## src/rtl/mem_port_arbiter_pkg.sv

```systemverilog
// rtl/mem_port_arbiter_pkg.sv - shared constants and types for the unified memory port arbiter
// Contents:
//   WORD_LEN   - datapath / address width
//   arb_own_e  - response owner encoding (ARB_OWN_NONE / ARB_OWN_I / ARB_OWN_D)
package mem_port_arbiter_pkg;

    localparam int WORD_LEN = 32;
    localparam int STARVE_W = 4;

    typedef enum logic [1:0] {
        ARB_OWN_NONE = 2'd0,
        ARB_OWN_I    = 2'd1,
        ARB_OWN_D    = 2'd2
    } arb_own_e;

endpackage

```

## src/rtl/mem_arb_pick.sv

```systemverilog
// rtl/mem_arb_pick.sv - combinational winner select between fetch (I) and load/store (D)
// Ports:
//   i_req, d_req   in   requests from fetch and load/store stages
//   rr_last_i      in   (ARB_ROUND_ROBIN_EN only) 1 = I won the last contended cycle
//   starve_hit     in   (default build) I has been denied STARVE_LIMIT cycles in a row
//   pick_i, pick_d out  one-hot (or zero) winner
// Configuration macro: ARB_ROUND_ROBIN_EN (alternate winners on contention instead of
//   D-priority with starvation override).
module mem_arb_pick (
    input  logic i_req,
    input  logic d_req,
`ifdef ARB_ROUND_ROBIN_EN
    input  logic rr_last_i,
`else
    input  logic starve_hit,
`endif
    output logic pick_i,
    output logic pick_d
);

    always_comb begin
        pick_i = 1'b0;
        pick_d = 1'b0;
        if (i_req && d_req) begin
`ifdef ARB_ROUND_ROBIN_EN
            // Contended: hand the port to whoever did not win last time.
            if (rr_last_i) begin
                pick_d = 1'b1;
            end else begin
                pick_i = 1'b1;
            end
`else
            // Contended: D normally wins so the pipeline back end drains first,
            // but a starved fetch is forced through.
            if (starve_hit) begin
                pick_i = 1'b1;
            end else begin
                pick_d = 1'b1;
            end
`endif
        end else begin
            pick_i = i_req;
            pick_d = d_req;
        end
    end

endmodule

```

## src/rtl/mem_port_arbiter.sv

```systemverilog
// rtl/mem_port_arbiter.sv - shares one registered-read memory port between fetch and load/store
// Ports:
//   clk, rst                      clock, synchronous active-high reset
//   i_req/i_addr/i_gnt            fetch request, byte address, grant (combinational)
//   i_rvalid/i_rdata              fetch response, cycle after i_gnt
//   d_req/d_addr/d_wen/d_wdata    data request (d_wen=1 store), grant d_gnt (combinational)
//   d_rvalid/d_rdata              load response, cycle after a granted load
//   m_addr/m_wen/m_wdata/m_rdata  memory port; m_rdata valid one cycle after m_addr
// Parameter: STARVE_LIMIT (1..15) cycles I may lose to D before I is forced to win.
// Configuration macro: ARB_ROUND_ROBIN_EN (round-robin on contention; no starvation counter).
module mem_port_arbiter
    import mem_port_arbiter_pkg::*;
#(
    parameter int STARVE_LIMIT = 4
) (
    input  logic                clk,
    input  logic                rst,
    input  logic                i_req,
    input  logic [WORD_LEN-1:0] i_addr,
    output logic                i_gnt,
    output logic                i_rvalid,
    output logic [WORD_LEN-1:0] i_rdata,
    input  logic                d_req,
    input  logic [WORD_LEN-1:0] d_addr,
    input  logic                d_wen,
    input  logic [WORD_LEN-1:0] d_wdata,
    output logic                d_gnt,
    output logic                d_rvalid,
    output logic [WORD_LEN-1:0] d_rdata,
    output logic [WORD_LEN-1:0] m_addr,
    output logic                m_wen,
    output logic [WORD_LEN-1:0] m_wdata,
    input  logic [WORD_LEN-1:0] m_rdata
);

    logic     pick_i;
    logic     pick_d;
    arb_own_e owner;
    arb_own_e owner_nxt;

`ifdef ARB_ROUND_ROBIN_EN
    // 1 = I won the most recent contended cycle; reset value points at D so I goes first.
    logic rr_last_i;

    mem_arb_pick u_pick (
        .i_req     (i_req),
        .d_req     (d_req),
        .rr_last_i (rr_last_i),
        .pick_i    (pick_i),
        .pick_d    (pick_d)
    );

    always_ff @(posedge clk) begin
        if (rst) begin
            rr_last_i <= 1'b0;
        end else if (i_req && d_req) begin
            rr_last_i <= i_gnt;
        end
    end
`else
    logic [STARVE_W-1:0] starve_cnt;
    logic                starve_hit;

    assign starve_hit = (starve_cnt == STARVE_W'(STARVE_LIMIT));

    mem_arb_pick u_pick (
        .i_req      (i_req),
        .d_req      (d_req),
        .starve_hit (starve_hit),
        .pick_i     (pick_i),
        .pick_d     (pick_d)
    );

    // Counts consecutive cycles I was waiting while D took the port; any gap in
    // the fetch request or a fetch grant restarts the count.
    always_ff @(posedge clk) begin
        if (rst || !i_req || i_gnt) begin
            starve_cnt <= '0;
        end else if (d_gnt && !starve_hit) begin
            starve_cnt <= starve_cnt + 1'b1;
        end
    end
`endif

    // Grants are held off during reset so nothing reaches memory.
    assign i_gnt   = pick_i & ~rst;
    assign d_gnt   = pick_d & ~rst;

    assign m_addr  = d_gnt ? d_addr : i_addr;
    assign m_wen   = d_gnt & d_wen;
    assign m_wdata = d_wdata;

    always_comb begin
        owner_nxt = ARB_OWN_NONE;
        if (i_gnt) begin
            owner_nxt = ARB_OWN_I;
        end else if (d_gnt && !d_wen) begin
            owner_nxt = ARB_OWN_D;
        end
    end

    always_ff @(posedge clk) begin
        if (rst) begin
            owner <= ARB_OWN_NONE;
        end else begin
            owner <= owner_nxt;
        end
    end

    // A response already in flight when reset hits is dropped in the reset cycle too.
    assign i_rvalid = (owner == ARB_OWN_I) & ~rst;
    assign d_rvalid = (owner == ARB_OWN_D) & ~rst;
    assign i_rdata  = m_rdata;
    assign d_rdata  = m_rdata;

endmodule

```

## config.mk

```make
export PLATFORM = ihp-sg13g2
export DESIGN_NAME = mem_port_arbiter
export DESIGN_NICKNAME = d
export VERILOG_FILES = /design/src/rtl/mem_port_arbiter_pkg.sv /design/src/rtl/mem_arb_pick.sv /design/src/rtl/mem_port_arbiter.sv
export SDC_FILE = /design/constraint.sdc
export NUM_CORES = 1
export LEC_CHECK = 0
export BUFFER_PORTS_ARGS = -buffer_cell sg13g2_buf_4
export CORE_AREA = 18 18 98 109
export CTS_CLUSTER_SIZE = 7
export DETAILED_ROUTE_END_ITERATION = 8
export DIE_AREA = 0 0 116 127
export PLACE_DENSITY = 0.91
export SYNTH_ARGS = -nofsm -noshare
export SYNTH_HDL_FRONTEND = slang
export SYNTH_HIERARCHICAL = 1
export SYNTH_SLANG_ARGS = --single-unit
```

## constraint.sdc

```tcl
create_clock -name clk -period 2.21 [get_ports clk]
set_clock_uncertainty 0.1 [all_clocks]
set_input_delay 0.3315 -clock clk [delete_from_list [all_inputs] [get_ports clk]]
set_output_delay 0.3315 -clock clk [all_outputs]
set_load 0.02 [all_outputs]
```

[Word-level counts from Yosys, hierarchy flattened]
Cells that the tools add are included.
Cells by class
  add/subtract/negate cells: 1
  multipliers: 0
  div/mod/pow operators: 0
  $lt $le $gt $ge: 0
  equality and inequality tests: 3
  shift-type cells: 0
  muxes and demuxes: 7
  bitwise operators: 6
  reductions and logical operators: 9
Operator list (count)
  two-way mux 32 bit: 1
  AND 1 bit: 5
  two-way mux 1 bit: 5
  adder 4 x 1 -> 4 bit, second input constant: 1
  equality test 4 x 3 -> 1 bit, second input constant: 1
  logical AND 1 bit: 3
  logical NOT 1 bit: 3
  equality test 2 x 1 -> 1 bit, second input constant: 1
  equality test 2 bit, second input constant: 1
  logical OR 1 bit: 2
  two-way mux 2 bit: 1
  OR reduction 2 bit: 1
  inverter 1 bit: 1
Word-level totals
  flip-flop bits (word level): 6
  bits in latches: 0
  RAM bits: 0
  ROM bits: 0
  bits of input ports: 133
  output and inout port bits: 133
  logic and storage cells: 29
  memories kept: 0

[Longest topological paths before layout]
Gate-level depths: netlist (run 1).
  depth in word-level cells: 7
  gate-level depth with buffers: 7

[Cells and area by module]
Netlist (run 1), hierarchy kept.
By module, submodules not included
  mem_port_arbiter: instances 1, cells an instance 167, area each 1945.0 um2, seq. area each 293.9 um2
  mem_arb_pick: instances 1, cells an instance 4, area each 32.7 um2, seq. area each 0.0 um2

[Worst setup path before layout (run 1)]
OpenSTA, ideal clock, no wires.
  kind: flip-flop to output port
  start point: register starve_cnt[2]
  end point: output port m_addr[24]
  arrival time: 1.018 ns
  required time: 1.779 ns
  slack: 0.760 ns
  cell stages (with the launch flop): 8
  buffers on the path: 2
  cells stage by stage: dfrbpq_1 -> inv_1 -> nor4_1 -> a21oi_1 -> nor2b_2 -> buf_8 -> buf_8 -> mux2_1
On the way
  longest elaborated chain between the ends: 5
RTL lines
  from (decl): RTL line mem_port_arbiter.sv:61  | logic [STARVE_W-1:0] starve_cnt;
  from (signal assigned): RTL line mem_port_arbiter.sv:80  | starve_cnt <= starve_cnt + 1'b1;
  equality test 4 x 3 -> 1 bit: RTL line mem_port_arbiter.sv:64  | assign starve_hit = (starve_cnt == STARVE_W'(STARVE_LIMIT));
  net starve_hit: RTL line mem_port_arbiter.sv:62  | logic starve_hit;
  two-way mux 1 bit: RTL line mem_arb_pick.sv:35  | if (starve_hit) begin
  two-way mux 1 bit: RTL line mem_arb_pick.sv:24  | if (i_req && d_req) begin
  net pick_d: RTL line mem_port_arbiter.sv:37  | logic pick_d;
  AND 1 bit: RTL line mem_port_arbiter.sv:87  | assign d_gnt = pick_d & ~rst;
  net d_gnt: RTL line mem_port_arbiter.sv:27  | output logic d_gnt,
  two-way mux 32 bit: RTL line mem_port_arbiter.sv:89  | assign m_addr = d_gnt ? d_addr : i_addr;
  to (decl): RTL line mem_port_arbiter.sv:30  | output logic [WORD_LEN-1:0] m_addr,
The timed path passes the listed nets, and every way through them passes these cells.

[Final worst setup path (run 1)]
  start point: register starve_cnt[2]
  end point: output port m_addr[3]
On the way
  longest elaborated chain between the ends: 5
RTL lines (RTL line)
  equality test 4 x 3 -> 1 bit: mem_port_arbiter.sv:64
  net starve_hit: mem_port_arbiter.sv:62
  two-way mux 1 bit: mem_arb_pick.sv:35
  two-way mux 1 bit: mem_arb_pick.sv:24
  net pick_d: mem_port_arbiter.sv:37
  AND 1 bit: mem_port_arbiter.sv:87
  two-way mux 32 bit: mem_port_arbiter.sv:89
The timed path passes the listed nets, and every way through them passes these cells.

==> results.yml, run 1 <==
logic_synthesis:
  synth_top_area_cell: "buf_1"
  synth_common_cells: "buf_1, mux2_1, dfrbpq_1, inv_1, buf_8"
  synth_seq_area_share_pct: 14.9
  synth_cell_type_count: 21
  syn_inst: 171
  yosys-top-cells-area: "buf_1, mux2_1, dfrbpq_1, buf_8, inv_1"
  synth_top_area_share_pct: 35.2
  netlist_area_mm2: 0.00198
  ys_ff_latch: 6
  yosysMostFrequentCell: "buf_1"
  syn_avg_cell_area_um2: 11.6
  yosysWarnings: 4
  ys.flop_type: "dfrbpq_1"
route:
  via_count: 1009
  metal2_length_um: 3210
  drcViolationCount: 0
  dr.pass1.iters: 4
  vias_per_cell: 5.28
  wl_metal3_um: 2440
  wl_per_cell_um: 31.1
  drt_iter0_drc: 36
  totalWireLength_um: 5950
  wl_metal4_um: 304
  ant_nets: 0
timing:
  fin_setup_tns_ns: 0
  drv_fanout: 0
  max_clock_freq_ghz: 0.516
  fin_crit_sh_pct: 87.6
  grt_setup_unrepaired: "false"
  worstMarginPinSlew_ns: 0.265
  hold_violations: 0
  final_max_slew_viol_count: 0
  worst_slack_ns: 0.273
  max-slew-margin-rel_pct: 89.4
  fin_crit_ns: 1.94
  finalSetupViolations: 0
power_and_ir_drop:
  power.static_leakage_nw: 282
  seqPwrFrac_pct: 34.8
  p_sw_uw: 99.3
  vdd_ir_drop_max_mv: 3.53
  power_density_mw_per_mm2: 151
  p_int_uw: 332
  pwr-share-comb_pct: 47.7
  clkPwrFrac_pct: 17.5
  p_sw_share_pct: 23.0
setup_path:
  max_stage_delay_ns: 0.27
  ff2ff_path_depth: 8
  worstPathMaxFanout: 7
  arrival_ns: 1.51
  r2r_start: "starve_cnt[2]"
  cp_top_family: "buffers and inverters"
  r2r-end: "starve_cnt[0]"
  critPathLaunchType: "flop"
  critical_path_class: "flop to output pin"
  crit_slowest_cell: "nor4_1"
  crit_chain: "inv_1 > nor4_1 > a21oi_1 > nor2b_2 > buf_2 > buf_1 > mux2_1 > buf_4"
  cp.depth: 8
  rrSetupSlack_ns: 0.70
  end_kind: "output pin"
  required_ns: 1.78
  crit_buf_inv: 4
global_routing:
  antenna_found_initial: 0
  grt_pass1_wl_um: 8480
  gr-total-overflow: 0
  grt_usage_pct: 5.32
  grt_max_degree: 9
  grt_pass1_vias: 1085
worst_hold_path:
  min_from: "starve_cnt[2]"
  min_path_type: "flop to flop"
  min_to: "starve_cnt[2]"
  whs_path_depth: 2
floorplan:
  rows: 23
  die_width_um: 116
  dieHeight_um: 127
  core_area_mm2: 0.00693
  ios: 266
  tap_cells: 0
  initial_core_util_pct: 28.5
  die_area_mm2: 0.0147
run_status:
  status: "finished clean"
clock_network:
  tritoncts: "done"
  cts_resized: 0
  clock-sinks: 6
  clockBufferDepth: 2
  ctsRootBufferMaster: "buf_4"
  cts_buffers: 3
  clk_latency_ns: 0.16
  postCtsHoldBufs: 0
  htree_levels: 1
  clkSlewWorstSetupHoldPaths_ns: 0.03
  postCtsSetupBuffers: 0
run:
  max_cap_viol_count: 0
place:
  io_buffer_count: 105
  hpwl_um: 5540
  gp_congestion: 0.557
  post-place-ws_ns: 0.438
finish:
  antenna_cells: 0
  syn_to_final_growth_pct: 44.1
  fin_nets: 326
  final_layout_size_suffix_gt1_share_pct: 58.6
  fillCellCount: 442
[flip-flops by register name, summed over array words and instances (netlist names)]
name,flops
starve_cnt,4
owner,2
[stage by stage]
| step | hold WS, ns | power, mW | cell area [µm²] | std cells | utilization (%) |
|---|---|---|---|---|---|
| after CTS | 0.216 | 0.436 | 2850 | 191 | 41.1 |
| after detailed placement | 0.207 | 0.360 | 2810 | 188 | 40.5 |
| final | 0.209 | 0.431 | 2850 | 191 | 41.1 |
| after global placement | 0.190 | 0.357 | 2810 | 188 | 40.5 |
| after floorplan | 0.176 | 0.324 | 2010 | 176 | - |
| after global routing | 0.226 | 0.450 | 2850 | 191 | 41.1 |
[tightest hold or removal path: stages (launching register included)]
cell	delay (ns)
dfrbpq_1	0.18
o21ai_1	0.04
a21oi_1	0.05
[cell usage in the layout, fill, tap and decap left out, types with 2 or more instances in the layout]
master    netlist  layout
nor3_1          3       3
buf_1          96       5
mux2_1         33      33
nor4_1          2       2
inv_1           6       6
nor2_1          3       3
xnor2_1         2       2
and2_1          3       3
dfrbpq_1        6       6
tiehi           1       6
a21oi_1         2       2
buf_4           0     109
nor2b_1         2       2
[layer usage]
metal	track usage (%)	share of wire [%]
Metal3	7.57	41
Metal2	13.9	54
Metal5	0	0
Metal4	0.893	5.1
[logic make-up after synthesis]
kind of cell / count (synthesis) / synth area share, %
xor gates and xnor gates: 2 / 1.47
other: 1 / 0.367
AOI/OAI and AO/OA: 3 / 1.38
DFF: 6 / 14.9
muxes: 33 / 30.3
and+or+nand+nor: 20 / 10.0
buffers and inverters: 106 / 41.7
[worst max path at each step]
stage | from | to | slack [ns]
3_5_place_dp | starve_cnt[2] | m_addr[3] | 0.44
5_1_grt | starve_cnt[2] | m_addr[3] | 0.17
2_1_floorplan | starve_cnt[2] | m_addr[24] | 0.76
4_1_cts | starve_cnt[2] | m_addr[3] | 0.25
3_3_place_gp | d_req | m_addr[31] | 0.51
6_report | starve_cnt[2] | m_addr[3] | 0.27
[cell type report]
type / instances / area (µm²) / share of cell area, %
Timing Repair Buffer: 112 / 1580 / 55.6
Multi-Input combinational cell: 58 / 853 / 29.9
Sequential cell: 6 / 294 / 10.3
Clock buffer: 3 / 43.5 / 1.53
Tie cell: 6 / 43.5 / 1.53
Inverter: 6 / 32.7 / 1.15
[power groups by stage]
stage | clock network (mW) | logic, mW | registers (mW)
CTS | 0.0768 | 0.209 | 0.150
floorplan | 0 | 0.173 | 0.151
finish | 0.0754 | 0.206 | 0.150
detailed placement | 0 | 0.208 | 0.151
global route | 0.0807 | 0.220 | 0.150
global placement | 0 | 0.205 | 0.151
(Power assumes the default switching activity.)
==> run 2, diff against run 1 <==
--- a/config.mk
+++ b/config.mk
@@ -7,10 +7,10 @@
 export LEC_CHECK = 0
 export BUFFER_PORTS_ARGS = -buffer_cell sg13g2_buf_4
 export CORE_AREA = 18 18 98 109
-export CTS_CLUSTER_SIZE = 7
 export DETAILED_ROUTE_END_ITERATION = 8
 export DIE_AREA = 0 0 116 127
-export PLACE_DENSITY = 0.91
+export PLACE_DENSITY = 0.86
+export SLEW_MARGIN = 20
 export SYNTH_ARGS = -nofsm -noshare
 export SYNTH_HDL_FRONTEND = slang
 export SYNTH_HIERARCHICAL = 1
==> run 2 against run 1 <==
Worst setup slack got worse by 0.067 ns. Fmax fell by 3.3%. Worst hold slack improved by 0.0041 ns. Global-route usage rose by 0.23 points. Utilization fell by 0.18 points. Register-to-register slack barely moved.
==> results.yml, run 2 (synthesis results as in run 1) <==
timing:
  drv_fanout: 0
  max_clock_freq_ghz: 0.499
  fin_crit_ns: 2.00
  fin_setup_tns_ns: 0
  worstMarginPinSlew_ns: 0.281
  finalSetupViolations: 0
  worst_slack_ns: 0.206
  max-slew-margin-rel_pct: 88.8
  final_max_slew_viol_count: 0
  fin_crit_sh_pct: 90.7
  hold_violations: 0
  grt_setup_unrepaired: "false"
  fin_hold_ws_ns: 0.213
finish:
  final_common_cell: "buf_4"
  regMostFlops: "starve_cnt"
  largest_register_ffs: 4
  fin_nets: 325
  syn_to_final_growth_pct: 43.5
  antenna_cells: 0
  layout_top_registers: "starve_cnt: 4 flops, owner: 2 flops"
  layout_common_cells: "buf_4, mux2_1, inv_1, dfrbpq_1, tiehi"
  final_layout_size_suffix_gt1_share_pct: 58.9
worst_hold_path:
  min_to: "starve_cnt[2]"
  min_path_type: "flop to flop"
  whs_path_depth: 2
  min_from: "starve_cnt[2]"
global_routing:
  grt_pass1_wl_um: 8710
  grt_usage_pct: 5.55
  gr-total-overflow: 0
  antenna_found_initial: 0
  grt_pass1_vias: 1107
  grt_max_degree: 9
clock_network:
  clockBufferDepth: 2
  cts_buffers: 3
  clk_latency_ns: 0.16
  postCtsSetupBuffers: 0
  clock-sinks: 6
  ctsRootBufferMaster: "buf_4"
  cts_resized: 0
  tritoncts: "done"
  htree_levels: 1
  clkSlewWorstSetupHoldPaths_ns: 0.03
  postCtsHoldBufs: 0
route:
  dr.pass1.iters: 4
  metal2_length_um: 3170
  drcViolationCount: 0
  wl_per_cell_um: 32.1
  totalWireLength_um: 6100
  via_count: 969
  wl_metal3_um: 2780
  vias_per_cell: 5.10
  drt_iter0_drc: 59
  wl_metal4_um: 146
  ant_nets: 0
floorplan:
  die_width_um: 116
  initial_core_util_pct: 28.5
  dieHeight_um: 127
  ios: 266
  core_area_mm2: 0.00693
  tap_cells: 0
  rows: 23
  die_area_mm2: 0.0147
setup_path:
  ff2ff_path_depth: 8
  cp_common_cell: "buf_2"
  critical_path_class: "flop to output pin"
  crit_buf_inv: 4
  crit_slowest_cell: "nor4_1"
  critPathLaunchType: "flop"
  max_stage_delay_ns: 0.28
  r2r_start: "starve_cnt[2]"
  required_ns: 1.78
  worstPathMaxFanout: 8
  arrival_ns: 1.57
  r2r-end: "starve_cnt[0]"
  rrSetupSlack_ns: 0.70
  cp_top_family: "buffers and inverters"
  end_kind: "output pin"
  crit_chain: "inv_1 > nor4_1 > a21oi_1 > nor2b_2 > buf_2 > buf_2 > mux2_1 > buf_4"
place:
  post-place-ws_ns: 0.394
  gp_congestion: 0.585
  hpwl_um: 5650
  io_buffer_count: 105
power_and_ir_drop:
  vdd_ir_drop_max_mv: 1.57
  power_density_mw_per_mm2: 153
  total_power_uw: 433
  power.static_leakage_nw: 284
run_status:
  status: "finished clean"
run:
  max_cap_viol_count: 0
[run 2: cell count changes in the layout (fill, tap and decap cells not counted)]
cell,previous run,this run
buf_1,5,4
buf_4,109,108
buf_2,1,2
[run 2: metal layers]
| metal | share of wire [%] | track usage [%] | vias up |
|---|---|---|---|
| Metal5 | 0 | 0 | - |
| Metal4 | 2.4 | 0.529 | 0 |
| Metal3 | 46 | 9.24 | 38 |
| Metal2 | 52 | 13.1 | 437 |
| Metal1 | - | - | 494 |
[run 2: per-stage QoR]
| step | instance area [µm²] | cells | utilization, % |
|---|---|---|---|
| floorplan | 2010 | 176 | - |
| global placement | 2790 | 187 | 40.3 |
| detailed placement | 2790 | 187 | 40.3 |
| CTS | 2840 | 190 | 41.0 |
| global route | 2840 | 190 | 41.0 |
| finish | 2840 | 190 | 41.0 |
[run 2: cell type report]
cell class / instances / area (µm²)
fillers: 442 / 4090
repair buffers: 111 / 1570
multi-input cells: 58 / 853
flip-flops and latches: 6 / 294
clock buffers: 3 / 43.5
tie cells: 6 / 43.5
inverters: 6 / 32.7
[run 2: how the worst max path moves through the flow]
stage	start	to	slack (ns)	cells after the start
2_1_floorplan	starve_cnt[2]	m_addr[24]	0.76	7
3_3_place_gp	d_req	m_addr[16]	0.45	8
3_5_place_dp	d_req	m_addr[23]	0.39	8
4_1_cts	starve_cnt[2]	m_addr[23]	0.23	8
5_1_grt	starve_cnt[2]	m_addr[16]	0.09	8
6_report	starve_cnt[2]	m_addr[23]	0.21	8
[run 2: power by group]
part | internal, mW | switching, mW | total [mW]
Combinational | 0.132 | 0.0749 | 0.207
Sequential | 0.149 | 0.000747 | 0.150
Clock | 0.0494 | 0.0263 | 0.0759
[run 2: worst min-delay path, stage by stage (launching register included)]
cell,delay [ns]
dfrbpq_1,0.18
o21ai_1,0.04
a21oi_1,0.06
